This design was run with a modified .lib file in place of the original IHP SG13G2 PDK's. Gate delays, capacitances and power were changed (see the excerpt below), so these are not the results of the original IHP SG13G2. The PDK's .lef, .gds and wire RC files are unchanged.

**src/rtl/phase_timer.sv**
```systemverilog
// Phase duration timer for the washing-machine controller: counts the active
// phase down in prescaled time units and pulses Tempo when it expires.
//
// state   | meaning
// --------+---------------------------------------------------------------
// S_IDLE  | no legal phase (all-zero or illegal vector), counters cleared
// S_RUN   | run phase active, prescaler counting, restante decrementing
// S_PAUSE | pausar held, prescaler and restante frozen
// S_DONE  | phase expired, restante held at 0, waiting for a phase change
module phase_timer #(
  parameter int unsigned PRESCALE      = 1000,
  parameter logic [7:0]  T_MOLHO       = 8'd10,
  parameter logic [7:0]  T_LAVAR       = 8'd20,
  parameter logic [7:0]  T_ENXAGUE     = 8'd15,
  parameter logic [7:0]  T_CENTRIFUGAR = 8'd12
) (
  input  logic       clk,
  input  logic       reset,
  input  logic       molho,
  input  logic       lavar,
  input  logic       enxague,
  input  logic       centrifugar,
  input  logic       pausar,
  output logic       Tempo,
  output logic [7:0] restante,
  output logic       erro
);

  typedef enum logic [1:0] {
    S_IDLE  = 2'd0,
    S_RUN   = 2'd1,
    S_PAUSE = 2'd2,
    S_DONE  = 2'd3
  } state_t;

  localparam logic [15:0] PS_LAST     = 16'(PRESCALE - 1);
  localparam logic [4:0]  PH_PAUSAR   = 5'b10000;

  state_t      r_state;
  state_t      w_state_nxt;
  logic [4:0]  r_prev_phase;
  logic [15:0] r_presc;
  logic [15:0] w_presc_nxt;
  logic [7:0]  r_restante;
  logic [7:0]  w_restante_nxt;
  logic        r_tempo;
  logic        w_tempo_nxt;
  logic        r_erro;

  logic [4:0]  w_phase;
  logic        w_multi;
  logic        w_zero;
  logic        w_change;
  logic        w_pause_phase;
  logic        w_prev_pause;
  logic        w_wrap;
  logic [7:0]  w_load_val;

  // A zero duration would never expire through the 1->0 path, so load 1.
  function automatic logic [7:0] f_nonzero(input logic [7:0] t);
    return (t == 8'd0) ? 8'd1 : t;
  endfunction

  assign w_phase       = {pausar, centrifugar, enxague, lavar, molho};
  assign w_multi       = (w_phase & (w_phase - 5'd1)) != 5'd0;
  assign w_zero        = (w_phase == 5'd0) || w_multi;
  assign w_change      = w_phase != r_prev_phase;
  assign w_pause_phase = w_phase == PH_PAUSAR;
  assign w_prev_pause  = r_prev_phase == PH_PAUSAR;
  assign w_wrap        = r_presc == PS_LAST;

  always_comb begin
    w_load_val = 8'd1;
    if (molho)            w_load_val = f_nonzero(T_MOLHO);
    else if (lavar)       w_load_val = f_nonzero(T_LAVAR);
    else if (enxague)     w_load_val = f_nonzero(T_ENXAGUE);
    else if (centrifugar) w_load_val = f_nonzero(T_CENTRIFUGAR);
  end

  always_ff @(posedge clk or posedge reset) begin
    if (reset) begin
      r_state      <= S_IDLE;
      r_prev_phase <= 5'd0;
      r_presc      <= 16'd0;
      r_restante   <= 8'd0;
      r_tempo      <= 1'b0;
      r_erro       <= 1'b0;
    end else begin
      r_state      <= w_state_nxt;
      r_prev_phase <= w_phase;
      r_presc      <= w_presc_nxt;
      r_restante   <= w_restante_nxt;
      r_tempo      <= w_tempo_nxt;
      r_erro       <= w_multi;
    end
  end

  // A phase change always takes priority over a prescaler wrap.
  always_comb begin
    w_state_nxt    = r_state;
    w_presc_nxt    = r_presc;
    w_restante_nxt = r_restante;
    w_tempo_nxt    = 1'b0;
    if (w_zero) begin
      w_state_nxt    = S_IDLE;
      w_presc_nxt    = 16'd0;
      w_restante_nxt = 8'd0;
    end else if (w_change) begin
      if (w_pause_phase) begin
        if (r_state == S_RUN || r_state == S_DONE) begin
          w_state_nxt = S_PAUSE;
        end
      end else if (w_prev_pause && r_state == S_PAUSE && centrifugar) begin
        w_state_nxt = (r_restante != 8'd0) ? S_RUN : S_DONE;
      end else begin
        w_state_nxt    = S_RUN;
        w_presc_nxt    = 16'd0;
        w_restante_nxt = w_load_val;
      end
    end else begin
      case (r_state)
        S_RUN: begin
          if (w_wrap) begin
            w_presc_nxt    = 16'd0;
            w_restante_nxt = r_restante - 8'd1;
            if (r_restante == 8'd1) begin
              w_state_nxt = S_DONE;
              w_tempo_nxt = 1'b1;
            end
          end else begin
            w_presc_nxt = r_presc + 16'd1;
          end
        end
        default: begin
          w_state_nxt = r_state;
        end
      endcase
    end
  end

  assign Tempo    = r_tempo;
  assign restante = r_restante;
  assign erro     = r_erro;

endmodule

```
**config.mk**
```make
export PLATFORM = ihp-sg13g2
export DESIGN_NAME = phase_timer
export DESIGN_NICKNAME = d
export VERILOG_FILES = /design/src/rtl/phase_timer.sv
export SDC_FILE = /design/constraint.sdc
export NUM_CORES = 1
export LEC_CHECK = 0
export BUFFER_PORTS_ARGS = -buffer_cell sg13g2_buf_2
export CAP_MARGIN = 30
export CORE_MARGIN = 22
export CORE_UTILIZATION = 60
export CTS_CLUSTER_SIZE = 6
export DETAILED_ROUTE_END_ITERATION = 10
export LIB_FILES = /design/modified/sg13g2_stdcell_typ_1p20V_25C.lib
export PLACE_DENSITY = 0.87
export REMOVE_ABC_BUFFERS = 1
export SYNTH_ARGS = -nofsm -noshare
export SYNTH_HDL_FRONTEND = slang
export SYNTH_SLANG_ARGS = --single-unit
```
**constraint.sdc**
```tcl
create_clock -name clk -period 6.2 [get_ports clk]
set_input_delay 0 -clock clk [delete_from_list [all_inputs] [get_ports clk]]
set_output_delay 0 -clock clk [all_outputs]
set_load 0.01 [all_outputs]
```
**ihp-sg13g2_excerpts/config.mk**
```make
# Some lines of ihp-sg13g2/config.mk
# The design's config.mk overrides what is set with ?=.
export DONT_USE_CELLS += \
sg13g2_lgcp_1 \
sg13g2_sighold \
sg13g2_slgcp_1 \
sg13g2_dfrbp_2
export CORE_MARGIN ?= 17.5
export PLACE_DENSITY ?= 0.65
export MIN_ROUTING_LAYER    ?= Metal2
export MAX_ROUTING_LAYER    ?= Metal5
```
**ihp-sg13g2_excerpts/tech.lef**
```lef
# Some lines of ihp-sg13g2/lef/sg13g2_tech.lef
LAYER Metal1
  TYPE ROUTING ;
  DIRECTION HORIZONTAL ;
  PITCH 0.42 ;
  WIDTH 0.16 ;
END Metal1
LAYER Metal2
  TYPE ROUTING ;
  DIRECTION VERTICAL ;
  PITCH 0.48 ;
  WIDTH 0.20 ;
END Metal2
LAYER Metal3
  TYPE ROUTING ;
  DIRECTION HORIZONTAL ;
  PITCH 0.42 ;
  WIDTH 0.20 ;
END Metal3
LAYER Metal4
  TYPE ROUTING ;
  DIRECTION VERTICAL ;
  PITCH 0.48 ;
  WIDTH 0.20 ;
END Metal4
LAYER Metal5
  TYPE ROUTING ;
  DIRECTION HORIZONTAL ;
  PITCH 0.42 ;
  WIDTH 0.20 ;
END Metal5
# Some lines of ihp-sg13g2/lef/sg13g2_stdcell.lef
SITE CoreSite
  CLASS CORE ;
  SIZE 0.48 BY 3.78 ;
END CoreSite
```
**ihp-sg13g2_excerpts/setRC.tcl**
```tcl
# Some lines of ihp-sg13g2/setRC.tcl
# kohm/um and pF/um, for estimates until the routed wires are extracted.
set_layer_rc -layer Metal2 -resistance 2.53519E-03 -capacitance 1.69121E-04
set_layer_rc -layer Metal3 -resistance 1.54329E-03 -capacitance 1.82832E-04
set_layer_rc -layer Metal4 -resistance 6.31424E-04 -capacitance 1.66454E-04
set_layer_rc -layer Metal5 -resistance 6.84051E-04 -capacitance 8.57431E-05
set_wire_rc -signal -resistance 2.07259E-03 -capacitance 1.73072E-04
set_wire_rc -clock -resistance 2.48603E-03 -capacitance 1.44812E-04
```
**ihp-sg13g2_excerpts/modified/cells.lib**
```liberty
/* modified .lib (not the original values) */
/* Excerpt of the modified library that the flow read. Cells: for some kinds of gate, the type with
   the most total area after synthesis of run 1. It also covers part of the worst setup path after
   synthesis of run 1. Some of that path's arcs have their delay table, with only the index points
   near the path's slews and loads. Of an arc's conditions, only those that set its delay on the
   path are kept. Further tables are examples, with their first few index points only. Everything
   else is left out. */
/* /design/modified/sg13g2_stdcell_typ_1p20V_25C.lib (modified) */
library (sg13g2_stdcell_typ_1p20V_25C) {
  delay_model : table_lookup;
  capacitive_load_unit (1,pf);
  leakage_power_unit : "1pW";
  time_unit : "1ns";
  voltage_unit : "1V";
  input_threshold_pct_fall : 50;
  input_threshold_pct_rise : 50;
  nom_voltage : 1.2;
  output_threshold_pct_fall : 50;
  output_threshold_pct_rise : 50;
  slew_lower_threshold_pct_fall : 20;
  slew_lower_threshold_pct_rise : 20;
  slew_upper_threshold_pct_fall : 80;
  slew_upper_threshold_pct_rise : 80;
  power_lut_template (POWER_7x7ds1) {
    variable_1 : input_transition_time;
    variable_2 : total_output_net_capacitance;
  }
  lu_table_template (TIMING_DELAY_7x7ds1) {
    variable_1 : input_net_transition;
    variable_2 : total_output_net_capacitance;
  }
  power_lut_template (passive_POWER_7x1ds1) {
    variable_1 : input_transition_time;
  }
  cell (sg13g2_a21o_1) {
    area : 12.7008;
    pin (X) {
      direction : "output";
      function : "((A1*A2)+B1)";
      timing () {
        related_pin : "B1";
        timing_sense : positive_unate;
        timing_type : combinational;
        when : "(A1 * !A2)";
        cell_fall (TIMING_DELAY_7x7ds1) {
          index_1 ("0.0186, 0.0966");
          index_2 ("0.001, 0.0234");
          values ( \
            "0.10276, 0.176418", \
            "0.139707, 0.21379" \
          );
        }
      }
    }
    pin (A1) {
      direction : "input";
      capacitance : 0.00250017;
    }
    pin (A2) {
      direction : "input";
      capacitance : 0.00258275;
    }
    pin (B1) {
      direction : "input";
      capacitance : 0.0024211;
    }
  }
  cell (sg13g2_a21oi_1) {
    area : 9.072;
    cell_leakage_power : 172.86;
    pin (Y) {
      direction : "output";
      function : "!((A1*A2)+B1)";
      internal_power () {
        related_pin : "B1";
        rise_power (POWER_7x7ds1) {
          index_1 ("0.0186, 0.0966");
          index_2 ("0.001, 0.0234");
          values ( \
            "0.00158744, 0.00190417", \
            "0.00154536, 0.00172801" \
          );
        }
      }
    }
    pin (A1) {
      direction : "input";
      capacitance : 0.00277281;
    }
    pin (A2) {
      direction : "input";
      capacitance : 0.00280553;
    }
    pin (B1) {
      direction : "input";
      capacitance : 0.00264803;
    }
  }
  cell (sg13g2_and2_1) {
    area : 9.072;
    cell_leakage_power : 148.619;
    pin (X) {
      direction : "output";
      function : "(A*B)";
      timing () {
        related_pin : "A";
        timing_sense : positive_unate;
        timing_type : combinational;
        cell_rise (TIMING_DELAY_7x7ds1) {
          index_1 ("0.0186, 0.0966, 0.174");
          index_2 ("0.001, 0.0234, 0.039");
          values ( \
            "0.0822089, 0.167502, 0.221693", \
            "0.122124, 0.208624, 0.262721", \
            "0.148318, 0.235842, 0.29022" \
          );
        }
      }
    }
    pin (A) {
      direction : "input";
      capacitance : 0.0030765;
    }
    pin (B) {
      direction : "input";
      capacitance : 0.00306871;
    }
  }
  cell (sg13g2_buf_2) {
    area : 9.072;
    cell_leakage_power : 332.227;
    pin (X) {
      direction : "output";
      function : "A";
    }
    pin (A) {
      direction : "input";
      capacitance : 0.0024883;
    }
  }
  cell (sg13g2_buf_4) {
    area : 14.5152;
    pin (X) {
      direction : "output";
      function : "A";
      timing () {
        related_pin : "A";
        timing_sense : positive_unate;
        timing_type : combinational;
        cell_rise (TIMING_DELAY_7x7ds1) {
          index_1 ("0.0186, 0.0966");
          index_2 ("0.001, 0.0936");
          values ( \
            "0.109129, 0.225567", \
            "0.173345, 0.291605" \
          );
        }
      }
    }
    pin (A) {
      direction : "input";
      capacitance : 0.00351704;
    }
  }
  cell (sg13g2_dfrbpq_1) {
    area : 48.9888;
    cell_leakage_power : 673.881;
    pin (Q) {
      direction : "output";
      function : "IQ";
      timing () {
        related_pin : "CLK";
        timing_sense : non_unate;
        timing_type : rising_edge;
        cell_fall (TIMING_DELAY_7x7ds1) {
          index_1 ("0.0186, 0.0966, 0.174");
          index_2 ("0.001, 0.0234, 0.039");
          values ( \
            "0.185142, 0.250942, 0.292477", \
            "0.230273, 0.296224, 0.337924", \
            "0.260612, 0.326528, 0.368183" \
          );
        }
      }
    }
    pin (CLK) {
      direction : "input";
      capacitance : 0.00282507;
      internal_power () {
        rise_power (passive_POWER_7x1ds1) {
          index_1 ("0.0186, 0.0966, 0.174");
          values ( \
            "0.00894791, 0.00863501, 0.00865639" \
          );
        }
      }
    }
    pin (D) {
      direction : "input";
      capacitance : 0.00144801;
    }
    pin (RESET_B) {
      direction : "input";
      capacitance : 0.00518839;
    }
    ff (IQ,IQN) {
      clear : "RESET_B'";
      clocked_on : "CLK";
      next_state : "D";
    }
  }
  cell (sg13g2_inv_1) {
    area : 5.4432;
    cell_leakage_power : 103.955;
    pin (Y) {
      direction : "output";
      function : "!(A)";
      timing () {
        related_pin : "A";
        timing_sense : negative_unate;
        timing_type : combinational;
        cell_rise (TIMING_DELAY_7x7ds1) {
          index_1 ("0.0186, 0.0966, 0.174");
          index_2 ("0.001, 0.0234");
          values ( \
            "0.0306414, 0.126496", \
            "0.0593518, 0.189795", \
            "0.0736944, 0.239935" \
          );
        }
      }
    }
    pin (A) {
      direction : "input";
      capacitance : 0.00243733;
    }
  }
  cell (sg13g2_mux2_1) {
    area : 18.144;
    cell_leakage_power : 288.217;
    pin (X) {
      direction : "output";
      function : "(!S*A0)+(S*A1)";
      timing () {
        related_pin : "A0";
        timing_sense : positive_unate;
        timing_type : combinational;
        cell_rise (TIMING_DELAY_7x7ds1) {
          index_1 ("0.0186, 0.0966");
          index_2 ("0.001, 0.0234");
          values ( \
            "0.1112, 0.2106", \
            "0.161187, 0.261055" \
          );
        }
      }
    }
    pin (A0) {
      direction : "input";
      capacitance : 0.00305861;
    }
    pin (A1) {
      direction : "input";
      capacitance : 0.00317307;
    }
    pin (S) {
      direction : "input";
      capacitance : 0.00555534;
    }
  }
  cell (sg13g2_nand3_1) {
    area : 9.072;
    cell_leakage_power : 108.109;
    pin (Y) {
      direction : "output";
      function : "!(A*B*C)";
      timing () {
        related_pin : "C";
        timing_sense : negative_unate;
        timing_type : combinational;
        cell_rise (TIMING_DELAY_7x7ds1) {
          index_1 ("0.0186, 0.0966, 0.174");
          index_2 ("0.001, 0.0234");
          values ( \
            "0.0345253, 0.105484", \
            "0.067929, 0.153551", \
            "0.0872077, 0.192718" \
          );
        }
      }
    }
    pin (A) {
      direction : "input";
      capacitance : 0.00273578;
    }
    pin (B) {
      direction : "input";
      capacitance : 0.00285902;
    }
    pin (C) {
      direction : "input";
      capacitance : 0.00283021;
    }
  }
  cell (sg13g2_nor2_1) {
    area : 7.2576;
    cell_leakage_power : 144.287;
    pin (Y) {
      direction : "output";
      function : "!(A+B)";
    }
    pin (A) {
      direction : "input";
      capacitance : 0.00282783;
    }
    pin (B) {
      direction : "input";
      capacitance : 0.00271473;
    }
  }
  cell (sg13g2_nor4_1) {
    area : 10.8864;
    pin (Y) {
      direction : "output";
      function : "!(A+B+C+D)";
      timing () {
        related_pin : "D";
        timing_sense : negative_unate;
        timing_type : combinational;
        cell_fall (TIMING_DELAY_7x7ds1) {
          index_1 ("0.0966, 0.174");
          index_2 ("0.001, 0.0234");
          values ( \
            "0.0874542, 0.211241", \
            "0.110714, 0.271502" \
          );
        }
      }
    }
    pin (A) {
      direction : "input";
      capacitance : 0.00277768;
    }
    pin (B) {
      direction : "input";
      capacitance : 0.00279279;
    }
    pin (C) {
      direction : "input";
      capacitance : 0.00276427;
    }
    pin (D) {
      direction : "input";
      capacitance : 0.00263431;
    }
  }
  cell (sg13g2_o21ai_1) {
    area : 9.072;
    cell_leakage_power : 202.624;
    pin (Y) {
      direction : "output";
      function : "!((A1+A2)*B1)";
      timing () {
        related_pin : "A1";
        timing_sense : negative_unate;
        timing_type : combinational;
        cell_rise (TIMING_DELAY_7x7ds1) {
          index_1 ("0.0186, 0.0966, 0.174");
          index_2 ("0.001, 0.0234");
          values ( \
            "0.0761993, 0.254935", \
            "0.108697, 0.291876", \
            "0.129828, 0.323492" \
          );
        }
      }
      internal_power () {
        related_pin : "B1";
        rise_power (POWER_7x7ds1) {
          index_1 ("0.0186, 0.0966");
          index_2 ("0.001, 0.0234");
          values ( \
            "0.0017434, 0.00227209", \
            "0.00158552, 0.00202911" \
          );
        }
      }
    }
    pin (A1) {
      direction : "input";
      capacitance : 0.00411329;
    }
    pin (A2) {
      direction : "input";
      capacitance : 0.00407553;
    }
    pin (B1) {
      direction : "input";
      capacitance : 0.00391575;
    }
  }
  cell (sg13g2_or4_1) {
    area : 14.5152;
    cell_leakage_power : 209.744;
    pin (X) {
      direction : "output";
      function : "(A+B+C+D)";
      timing () {
        related_pin : "C";
        timing_sense : positive_unate;
        timing_type : combinational;
        cell_fall (TIMING_DELAY_7x7ds1) {
          index_1 ("0.0186, 0.0966");
          index_2 ("0.001, 0.0234, 0.039");
          values ( \
            "0.304216, 0.462765, 0.53925", \
            "0.351113, 0.510832, 0.587005" \
          );
        }
      }
    }
    pin (A) {
      direction : "input";
      capacitance : 0.00328657;
    }
    pin (B) {
      direction : "input";
      capacitance : 0.00317138;
    }
    pin (C) {
      direction : "input";
      capacitance : 0.00312978;
    }
    pin (D) {
      direction : "input";
      capacitance : 0.00302551;
    }
  }
  cell (sg13g2_xnor2_1) {
    area : 14.5152;
    cell_leakage_power : 364.214;
    pin (Y) {
      direction : "output";
      function : "!(A^B)";
      timing () {
        related_pin : "A";
        timing_sense : non_unate;
        timing_type : combinational;
        cell_rise (TIMING_DELAY_7x7ds1) {
          index_1 ("0.0186, 0.0966");
          index_2 ("0.001, 0.0234, 0.039");
          values ( \
            "0.0641874, 0.21997, 0.326089", \
            "0.0966866, 0.257928, 0.364477" \
          );
        }
      }
    }
    pin (A) {
      direction : "input";
      capacitance : 0.00685858;
    }
    pin (B) {
      direction : "input";
      capacitance : 0.00620774;
    }
  }
}
```
Results with the modified .lib:
# Cells and area after synthesis of run 1, for the excerpt's cell types

Instances and area:

| cell type                     | number | area (µm²) |
|---|---|---|
| dfrbpq_1                      | 33     | 1616.6 |
| o21ai_1                       | 33     | 299.4 |
| a21oi_1                       | 24     | 217.7 |
| nor2_1                        | 20     | 145.2 |
| nand3_1                       | 12     | 108.9 |
| inv_1                         | 19     | 103.4 |
| a21o_1                        | 8      | 101.6 |
| or4_1                         | 4      | 58.1 |
| xnor2_1                       | 4      | 58.1 |
| nor4_1                        | 5      | 54.4 |
| buf_2                         | 5      | 45.4 |
| and2_1                        | 4      | 36.3 |
| mux2_1                        | 2      | 36.3 |
| buf_4                         | 2      | 29.0 |
| types not in the excerpt (17) | 63     | 658.4 |
| total                         | 238    | 3568.7 |

# Slew, load and delay along the worst setup path after synthesis of run 1

No wires, ideal clock.

Path kind: register to register
Launch clock arrival: 0.0000 ns

Arc by arc:

| cell type | arc      | transitions  | input slew (ns) | load (pF) | arc delay (ns) |
|---|---|---|---|---|---|
| dfrbpq_1  | CLK to Q | rise to fall | 0.0000          | 0.0191    | 0.2276 |
| or4_1     | B to X   | fall to fall | 0.0798          | 0.0031    | 0.3846 |
| or4_1     | C to X   | fall to fall | 0.0775          | 0.0050    | 0.3678 |
| or2_1     | B to X   | fall to fall | 0.0890          | 0.0055    | 0.2345 |
| nand3_1   | C to Y   | fall to rise | 0.0698          | 0.0037    | 0.0660 |
| buf_4     | A to X   | rise to rise | 0.0577          | 0.0248    | 0.1714 |
| or2_1     | B to X   | rise to rise | 0.0663          | 0.0152    | 0.2104 |
| nor4_1    | D to Y   | rise to fall | 0.1321          | 0.0024    | 0.1067 |
| a21o_1    | B1 to X  | fall to fall | 0.0708          | 0.0015    | 0.1290 |

Arrival time: 1.8980 ns
Required time: 6.0556 ns
Path slack: 4.1576 ns

Results with the modified .lib:
==> results of run 1 <==
-- cell families after synthesis --
| logic type | after synthesis | synth area share (%) |
|---|---|---|
| buf+inv | 30 | 6.25 |
| xor+xnor | 7 | 2.85 |
| simple gates | 94 | 24.9 |
| mux | 2 | 1.02 |
| flops | 33 | 45.3 |
| compound gates | 72 | 19.7 |
-- cells in the final DEF (no fill, tap or decap), types with 2 or more instances in the layout --
master	count
xor2_1	3
nor4_2	2
or3_1	4
inv_1	19
nand2b_1	7
buf_2	23
nand3b_1	3
a21o_1	8
xnor2_1	4
or4_1	4
nor3_1	10
o21ai_1	33
nor2b_1	2
and2_1	4
mux2_1	2
dfrbpq_1	33
nor2_1	20
a21oi_1	24
buf_4	9
nand2_1	13
dlygate4sd3_1	5
a221oi_1	2
nand4_1	3
nand3_1	12
or2_1	3
nor4_1	5
a22oi_1	5
buf_1	17
-- power groups by stage --
stage | registers, µW | clock network (µW) | logic (µW)
finish | 237 | 103 | 28.2
global route | 237 | 114 | 31.5
CTS | 237 | 106 | 27.8
detailed placement | 241 | 0 | 26.2
global placement | 241 | 0 | 25.8
floorplan | 241 | 0 | 15.2
-- final cells by class --
type	instances	area, µm²
Sequential cell	33	1620
Clock buffer	16	194
Timing Repair Buffer	38	350
Multi-Input combinational cell	175	1730
Fill cell	298	1810
Inverter	20	111
-- Yosys cell counts --
master and n:
nand2_1 13, o21ai_1 33, nor2_1 20, buf_4 2
nand4_1 3, buf_8 1, buf_2 5, inv_2 1
xnor2_1 4, a21o_1 8, and2_1 4, a22oi_1 5
a221oi_1 2, or2_1 3, nor3_1 10, nand3b_1 3
mux2_1 2, nand2b_1 7, nor2b_1 2, nor2_2 1
nor4_1 5, or3_1 4, inv_1 19, nor4_2 2
or4_1 4, a21oi_1 24, dfrbpq_1 33, buf_1 2
nor3_2 1, nand3_1 12, xor2_1 3
-- what timing repair did --
action                                 in CTS  in global routing
endpoints found under the hold margin       6                  0
hold buffers                                5                  0
setup buffers                               0                  0
gates resized for setup                     0                  0
-- flip-flops by register name (all words and copies together), names as in the netlist --
| signal | cells |
|---|---|
| restante | 8 |
| r_state | 2 |
| r_prev_phase | 5 |
| r_presc | 16 |
| erro | 1 |
| Tempo | 1 |
-- routing by layer --
layer / part of all wire [%] / vias up / routed length (µm) / track usage, %
Metal4: 3.6 / 0 / 224 / 0.167
Metal2: 53 / 808 / 3310 / 16.7
Metal3: 43 / 51 / 2660 / 9.47
Metal1: - / 947 / - / -
Metal5: 0 / - / 0 / 0
-- final timing paths --
| check | to | slack [ns] | depth (start not counted) |
|---|---|---|---|
| setup / recovery | r_presc[11] | 3.35 | 12 |
| hold / removal | r_prev_phase[1] | 0.07 | 2 |
| setup reg to reg | r_presc[11] | 3.78 | 7 |
| hold reg to reg | r_state[1] | 0.39 | 2 |
| max in group asynchronous | restante[7] | 4.82 | 5 |
| min in group clk | r_prev_phase[4] | 0.37 | 2 |
-- critical path: stages --
cell	delay, ns
dlygate4sd3_1	0.56
buf_2	0.19
buf_1	0.31
xnor2_1	0.18
nand3_1	0.13
nor3_2	0.39
buf_1	0.34
nand3_1	0.13
o21ai_1	0.10
buf_1	0.35
or3_1	0.30
a21oi_1	0.08
-- per-stage QoR --
stage	hold slack [ns]	util (%)	std cells
3_3_place_gp	0.138	64.2	261
6_report	0.0701	68.9	282
4_1_cts	0.0598	68.9	282
2_1_floorplan	0.0387	-	228
5_1_grt	0.0616	68.9	282
3_5_place_dp	0.140	64.2	261
==> metrics, run 1 <==
Seq/Total Area, Yosys 45.3%; DRT Pass-1 Iters 4; Worst setup EP type register; Layout Area Growth over Synthesis 12.1%; WP data required 6.41 ns; Die Height 121 µm; setup violators final 0; Routability Congestion 0.476; flops & latches, synth 33; max-fanout violation count 0; Max Cap Viol 0; TAP cells 0; clock root buffer master buf_4; Hold Vio Cnt, Final 0; Leak 0.161 µW; CP Max Fanout 8; I/O pin total 17; hpwl dp 4.63 mm; Die Footprint 14700 µm²; Reg power frac 64.4%; vias in the first global route 1764; Initial DRC Count 120; clock sinks 33; ANT nets after route 0; layout cell share with drive strength beyond 1 13.1%; setup tns final 0 ns; CP Data Arrival Time 3.07 ns; DRC 0; total CTS buffers 9; P_sw 72.7 µW; Worst R2R Start r_state[0]; pre-CTS WS 3.63 ns; synthesized instance count 238; top cells by area, synth dfrbpq_1, o21ai_1, a21oi_1; Comb power frac 7.7%; power share of the clock group 27.9%; Max Buffers Root-to-Sink 2; Relative slew margins 71.9%; Clock Skews 0.00845 ns; Clk pin slew, worst setup/hold paths 0.07 ns; Pwr Density 91.9 nW/µm²; initial cell density of the core 61.5%; Worst Max-Slew Pin Slew 0.704 ns; worst ir drop on vdd 0.612 mV; max-slew violation count 0; Internal 295 µW; Net Sw Frac 19.8%; Hold Path Class input pin to asynchronous set/reset pin; Post-Syn Area 3570 µm²; # nets final 284; global-route wire length before repair 10.2 mm; Yosys Warn Count 1; Pwr Total 368 µW; Ant. Diodes 0; minimum clock period 2.85 ns; Avg WL per Cell 22.0 µm; port bufs 16; largest area contributor in the netlist dfrbpq_1; TritonCTS clock tree done; Placement Cell Area 3720 µm²; top cell type's share of synthesized area 45.3%; total grt overflow 0; H-tree depth 3; synth unique cells 31; Synth Area per Inst 15.0 µm²; largest net degree at the start of global routing 9; post-DR vias/cell 6.40; # rows 20; ratio of final minimum period to clock period 46.0%; CP startpoint molho; Die Width 121 µm; via count 1806; Critical Path Start Type input pin; antenna violations before repair 0; status completed; Worst-Skew Late Latency 0.37 ns; Core Area 5810 µm²; Worst Path Class, Setup input pin to register; DRT Wirelength 6.20 mm; RSZ-0062 raised after global routing no; GRT Total Usage 6.34%; Design Area, Final 4000 µm²; fmax 0.351 GHz; setup ws final 3.35 ns
(Power assumes the default switching activity.)
==> inputs of run 2 (changes only) <==
--- a/config.mk
+++ b/config.mk
@@ -8,11 +8,11 @@
 export BUFFER_PORTS_ARGS = -buffer_cell sg13g2_buf_2
 export CAP_MARGIN = 30
 export CORE_MARGIN = 22
-export CORE_UTILIZATION = 60
+export CORE_UTILIZATION = 54
 export CTS_CLUSTER_SIZE = 6
 export DETAILED_ROUTE_END_ITERATION = 10
 export LIB_FILES = /design/modified/sg13g2_stdcell_typ_1p20V_25C.lib
-export PLACE_DENSITY = 0.87
+export PLACE_DENSITY = 0.83
 export REMOVE_ABC_BUFFERS = 1
 export SYNTH_ARGS = -nofsm -noshare
 export SYNTH_HDL_FRONTEND = slang
==> constraint.sdc (replaced) <==
create_clock -name clk -period 2.43 [get_ports clk]
set_input_delay 0 -clock clk [delete_from_list [all_inputs] [get_ports clk]]
set_output_delay 0 -clock clk [all_outputs]
set_load 0.01 [all_outputs]
Results with the modified .lib:
==> run 2 against run 1 <==
  * Total power grew to 2.6 times the previous value
  * Die area increased by 7.0%
  * Utilization shrank 4.5 points
  * Via count up 3.2%
  * Routed wire length increased by 5.6%
  * Clock skew fell by 0.0019 ns
  * Largest cell class unchanged
  * Largest power group unchanged
==> metrics, run 2 (same netlist as run 1, synthesis figures left out) <==
worst ir drop on vdd 1.75 mV (+190%); via count 1864 (+3.2%); clock root buffer master buf_4; Clock Skews 0.00654 ns (-0.00191 ns); total grt overflow 0 (unchanged); Relative slew margins 81.7% (+9.8 points); Metal2 WL 3.64 mm (+10%); CP peak stage delay 0.53 ns (-0.03 ns); Layout Utilization 64.4% (-4.5 points); Die Height 125 µm (+3.4%); ANT nets after route 0 (unchanged); slowest CP cell dlygate4sd3_1; layout cell share with drive strength beyond 1 13.7% (+0.55 points); footprint of the multi-input gates 1730 µm² (unchanged); Pwr Density 227 nW/µm² (+150%); post-DR vias/cell 6.21 (-3.0%); antenna violations before repair 0 (unchanged); Die Footprint 15700 µm² (+7.0%); CP Data Arrival Time 2.63 ns (-0.44 ns); Avg WL per Cell 21.8 µm (-0.69%); Placement Cell Area 3780 µm² (+1.5%); total CTS buffers 9 (unchanged); largest reg by FF count r_presc; initial cell density of the core 55.4% (-6.0 points); ratio of final minimum period to clock period 98.8%; Design Area, Final 4150 µm² (+3.7%); Layout Area Growth over Synthesis 16.2%; Ant. Diodes 0 (unchanged); Worst setup EP type register; Clk pin slew, worst setup/hold paths 0.07 ns (about the same); DRC 0 (unchanged); Filler Cell Count 334 (+12%); DRT Pass-1 Iters 4 (unchanged); global-route wire length before repair 10.4 mm (+2.2%); crit path cell chain dlygate4sd3_1 > buf_2 > buf_2 > xnor2_1 > nand3_1 > nor3_2 > buf_1 > inv_2 > a221oi_1 > nand3_1 > mux2_1; CP startpoint molho; largest net degree at the start of global routing 9 (unchanged); DRT Wirelength 6.55 mm (+5.6%); Hold Vio Cnt, Final 0 (unchanged); TAP cells 0 (unchanged); fmax 0.417 GHz; GRT Total Usage 5.93% (-0.41 points); max FFs per register 16 (unchanged); CP Max Fanout 7 (-1); # rows 21 (+5.0%); Routed Metal3 length 2.71 mm (+1.9%); I/O pin total 17 (unchanged); Worst Path Class, Setup input pin to register; Metal4 wire length 190 µm (-15%); hold_sp r_presc[9]; Worst-Skew Late Latency 0.37 ns (about the same); register area 1620 µm² (unchanged); Critical Path Start Type input pin; max-slew violation count 0 (unchanged); Die Width 125 µm (+3.4%); Core Area 6440 µm² (+11%); Max Buffers Root-to-Sink 2 (unchanged); # nets final 302 (+6.3%); vias in the first global route 1840 (+4.3%); H-tree depth 3 (unchanged); commonest cells after routing, fill and taps aside dfrbpq_1, o21ai_1, buf_1, buf_2, a21oi_1; Leak 0.198 µW (+23%); clock sinks 33 (unchanged); minimum clock period 2.40 ns; Initial DRC Count 110 (-8.3%); Worst Max-Slew Pin Slew 0.458 ns (-0.245 ns); port bufs 16 (unchanged); TritonCTS clock tree done; Hold Path Class register to register; WP data required 2.66 ns (-3.75 ns); status completed; setup violators final 0 (unchanged); Routability Congestion 0.509 (+6.9%); Max Cap Viol 0 (unchanged); max-fanout violation count 0 (unchanged); Worst R2R Start r_state[0]; hpwl dp 4.73 mm (+2.2%)
run 2: repair_timing:
| item | 4_1_cts | 5_1_grt |
|---|---|---|
| setup buffers | 2 | 8 |
| resized for setup | 0 | 1 |
| pin swaps | 1 | 5 |
| endpoints found under the setup margin | 2 | 19 |
| gates cloned | 0 | 0 |
| hold buffers | 6 | 0 |
| endpoints found under the hold margin | 6 | 0 |
run 2: path summary, 6_finish.rpt:
kind | to | cells after the start | slack [ns]
max | r_presc[15] | 11 | 0.03
min | r_presc[9] | 2 | 0.39
max reg2reg | r_presc[2] | 8 | 0.07
min reg2reg | r_presc[9] | 2 | 0.39
max in group asynchronous | r_presc[8] | 5 | 1.11
min in group asynchronous | r_state[0] | 3 | 0.58
run 2: per-stage QoR:
stage                     hold slack (ns)  setup slack [ns]  TNS [ns]  power [µW]  cells
after floorplan                    0.0387             0.126         0         654    228
after global placement              0.205             0.229         0         681    268
after detailed placement            0.212          0.000745         0         682    268
after CTS                           0.388            0.0455         0         948    292
after global routing                0.395           -0.0391   -0.0727         976    300
final                               0.390            0.0292         0         943    300
run 2: layout make-up:
type / instances / area share (%)
clock buffer: 16 / 4.68
inverter: 20 / 2.67
multi-input combinational: 175 / 41.7
sequential: 33 / 39.0
timing repair buffer: 56 / 12.0
run 2: where the power goes:
| part | internal [µW] | total [µW] | switching (µW) |
|---|---|---|---|
| combinational | 25.5 | 74.0 | 48.5 |
| sequential | 598 | 603 | 5.75 |
| clock | 130 | 266 | 135 |
| total | 754 | 943 | 189 |
run 2: metal layers:
metal   track usage (%)  up-vias  share of wire [%]
Metal3             8.84       45                 41
Metal5                0        -                  0
Metal4                0        0                2.9
Metal2             15.8      838                 56
Metal1                -      981                  -
run 2: worst max-delay path: cells and delay by family:
kind,cells,cell delay [ns]
buffers and inverters,5,1.31
AND/OR/NAND/NOR,3,0.57
XOR/XNOR,1,0.15
AO/OA/AOI/OAI,1,0.37
multiplexers,1,0.23
==> inputs of run 3 (changes only) <==
--- a/config.mk
+++ b/config.mk
@@ -5,7 +5,7 @@
 export SDC_FILE = /design/constraint.sdc
 export NUM_CORES = 1
 export LEC_CHECK = 0
-export BUFFER_PORTS_ARGS = -buffer_cell sg13g2_buf_2
+export BUFFER_PORTS_ARGS = -buffer_cell sg13g2_buf_4
 export CAP_MARGIN = 30
 export CORE_MARGIN = 22
 export CORE_UTILIZATION = 54
Results with the modified .lib:
==> run 3 against run 2 <==
  * Worst setup slack improved by 0.064 ns
  * Worst hold slack worse by 0.28 ns
  * Clock power hardly changed
  * Critical endpoint is now r_presc[8]
  * Cell area increased by 1.4%
  * Critical path depth decreased by 1
  * Non-clock buffer count decreased by 3
  * Clock skew increased by 0.0023 ns
  * Global-route usage grew 0.12 points
  * Largest cell class unchanged
==> metrics, run 3 (same netlist as run 1, synthesis figures left out) <==
via count 1910 (+2.5%); GRT Total Usage 6.05% (+0.12 points); Worst R2R Start r_presc[3]; Die Width 125 µm (unchanged); Pwr Total 950 µW (+0.76%); worst ir drop on vdd 1.38 mV (-21%); minimum clock period 2.34 ns (-0.0639 ns); vias in the first global route 1824 (-0.87%); H-tree depth 3 (unchanged); CP Max Fanout 7 (unchanged); Die Height 125 µm (unchanged); total CTS buffers 9 (unchanged); CP Data Arrival Time 2.57 ns (-0.06 ns); DRT Pass-1 Iters 4 (unchanged); Worst Max-Slew Pin Slew 0.432 ns (-0.0269 ns); fmax 0.428 GHz (+2.7%); Ant. Diodes 0 (unchanged); clock root buffer master buf_4; initial cell density of the core 55.4% (unchanged); max-slew violation count 0 (unchanged); Max Buffers Root-to-Sink 2 (unchanged); layout cell share with drive strength beyond 1 14.1% (+0.47 points); Critical Path Start Type input pin; Worst-Skew Late Latency 0.37 ns (about the same); ratio of final minimum period to clock period 96.2% (-2.6 points); port bufs 16 (unchanged); Routability Congestion 0.509 (about the same); r2r endpoint restante[7]; # rows 21 (unchanged); r2r setup slk 0.19 ns (+0.12 ns); DRC 0 (unchanged); largest reg by FF count r_presc; Design Area, Final 4210 µm² (+1.4%); status completed; Relative slew margins 82.8% (+1.1 points); DRT Wirelength 6.76 mm (+3.2%); ANT nets after route 0 (unchanged); Clock Skews 0.00885 ns (+0.00231 ns); total grt overflow 0 (unchanged); I/O pin total 17 (unchanged); global-route wire length before repair 10.7 mm (+2.5%); commonest cells after routing, fill and taps aside dfrbpq_1, o21ai_1, buf_1, buf_4, a21oi_1; max-fanout violation count 0 (unchanged); Pwr Density 226 nW/µm² (-0.63%); Worst Path Class, Setup input pin to register; Layout Utilization 65.3% (+0.90 points); Placement Cell Area 3870 µm² (+2.3%); hpwl dp 4.79 mm (+1.3%); Core Area 6440 µm² (unchanged); Worst setup EP type register; Avg WL per Cell 22.7 µm (+4.2%); # nets final 299 (-0.99%); setup violators final 0 (unchanged); Die Footprint 15700 µm² (unchanged); TAP cells 0 (unchanged); Layout Area Growth over Synthesis 17.8%; Hold Vio Cnt, Final 0 (unchanged); clock sinks 33 (unchanged); largest net degree at the start of global routing 9 (unchanged); Initial DRC Count 133 (+21%); post-DR vias/cell 6.43 (+3.5%); hold_ws 0.111 ns (-0.279 ns); max FFs per register 16 (unchanged); WP data required 2.66 ns (about the same); Max Cap Viol 0 (unchanged); antenna violations before repair 0 (unchanged); FF-to-FF path depth 7 (-1); Clk pin slew, worst setup/hold paths 0.07 ns (about the same); Leak 0.197 µW (-0.44%); TritonCTS clock tree done; Hold Path Class input pin to asynchronous set/reset pin
run 3: power by group:
group | switching, µW | internal [µW]
combinational | 49.4 | 28.3
clock | 138 | 130
sequential | 6.14 | 598
run 3: worst max path at each step:
stage	from	end	slack [ns]	depth (start not counted)
after global placement	r_presc[10]	restante[7]	0.30	7
final	molho	r_presc[8]	0.09	10
after global routing	molho	r_presc[8]	-0.03	10
after detailed placement	r_state[0]	r_presc[1]	0.21	7
after floorplan	r_prev_phase[1]	r_presc[5]	0.13	7
after CTS	molho	r_presc[8]	0.12	10
run 3: critical path, cell delays in order:
cell and delay (ns):
dlygate4sd3_1 0.59, buf_4 0.19, buf_2 0.19, nor4_2 0.30
a22oi_1 0.15, o21ai_1 0.19, nand3_1 0.20, or2_2 0.38
nor4_1 0.23, a21o_1 0.14
run 3: repair_timing:
item,4_1_cts,5_1_grt
endpoints found under the hold margin,6,0
hold buffers,5,0
resized for setup,0,2
setup endpoints to repair,0,17
setup buffers,0,8
run 3: metrics by stage:
| stage | TNS (ns) | setup slack [ns] | std cells |
|---|---|---|---|
| 6_report | 0 | 0.0931 | 297 |
| 5_1_grt | -0.0614 | -0.0320 | 297 |
| 4_1_cts | 0 | 0.121 | 289 |
| 3_5_place_dp | 0 | 0.206 | 268 |
| 3_3_place_gp | 0 | 0.301 | 268 |
| 2_1_floorplan | 0 | 0.126 | 228 |
run 3: area by class of cell:
class / count / area [µm²]
multi-input cells: 175 / 1730
inverters: 20 / 111
fillers: 338 / 2230
flip-flops and latches: 33 / 1620
clock buffers: 16 / 194
repair buffers: 53 / 553
run 3: routing by layer:
layer   routed length (µm)  part of all wire [%]  GRT usage, %
Metal5                   0                     0             0
Metal3                2840                    42          8.63
Metal2                3670                    54          16.6
Metal4                 244                   3.6             0
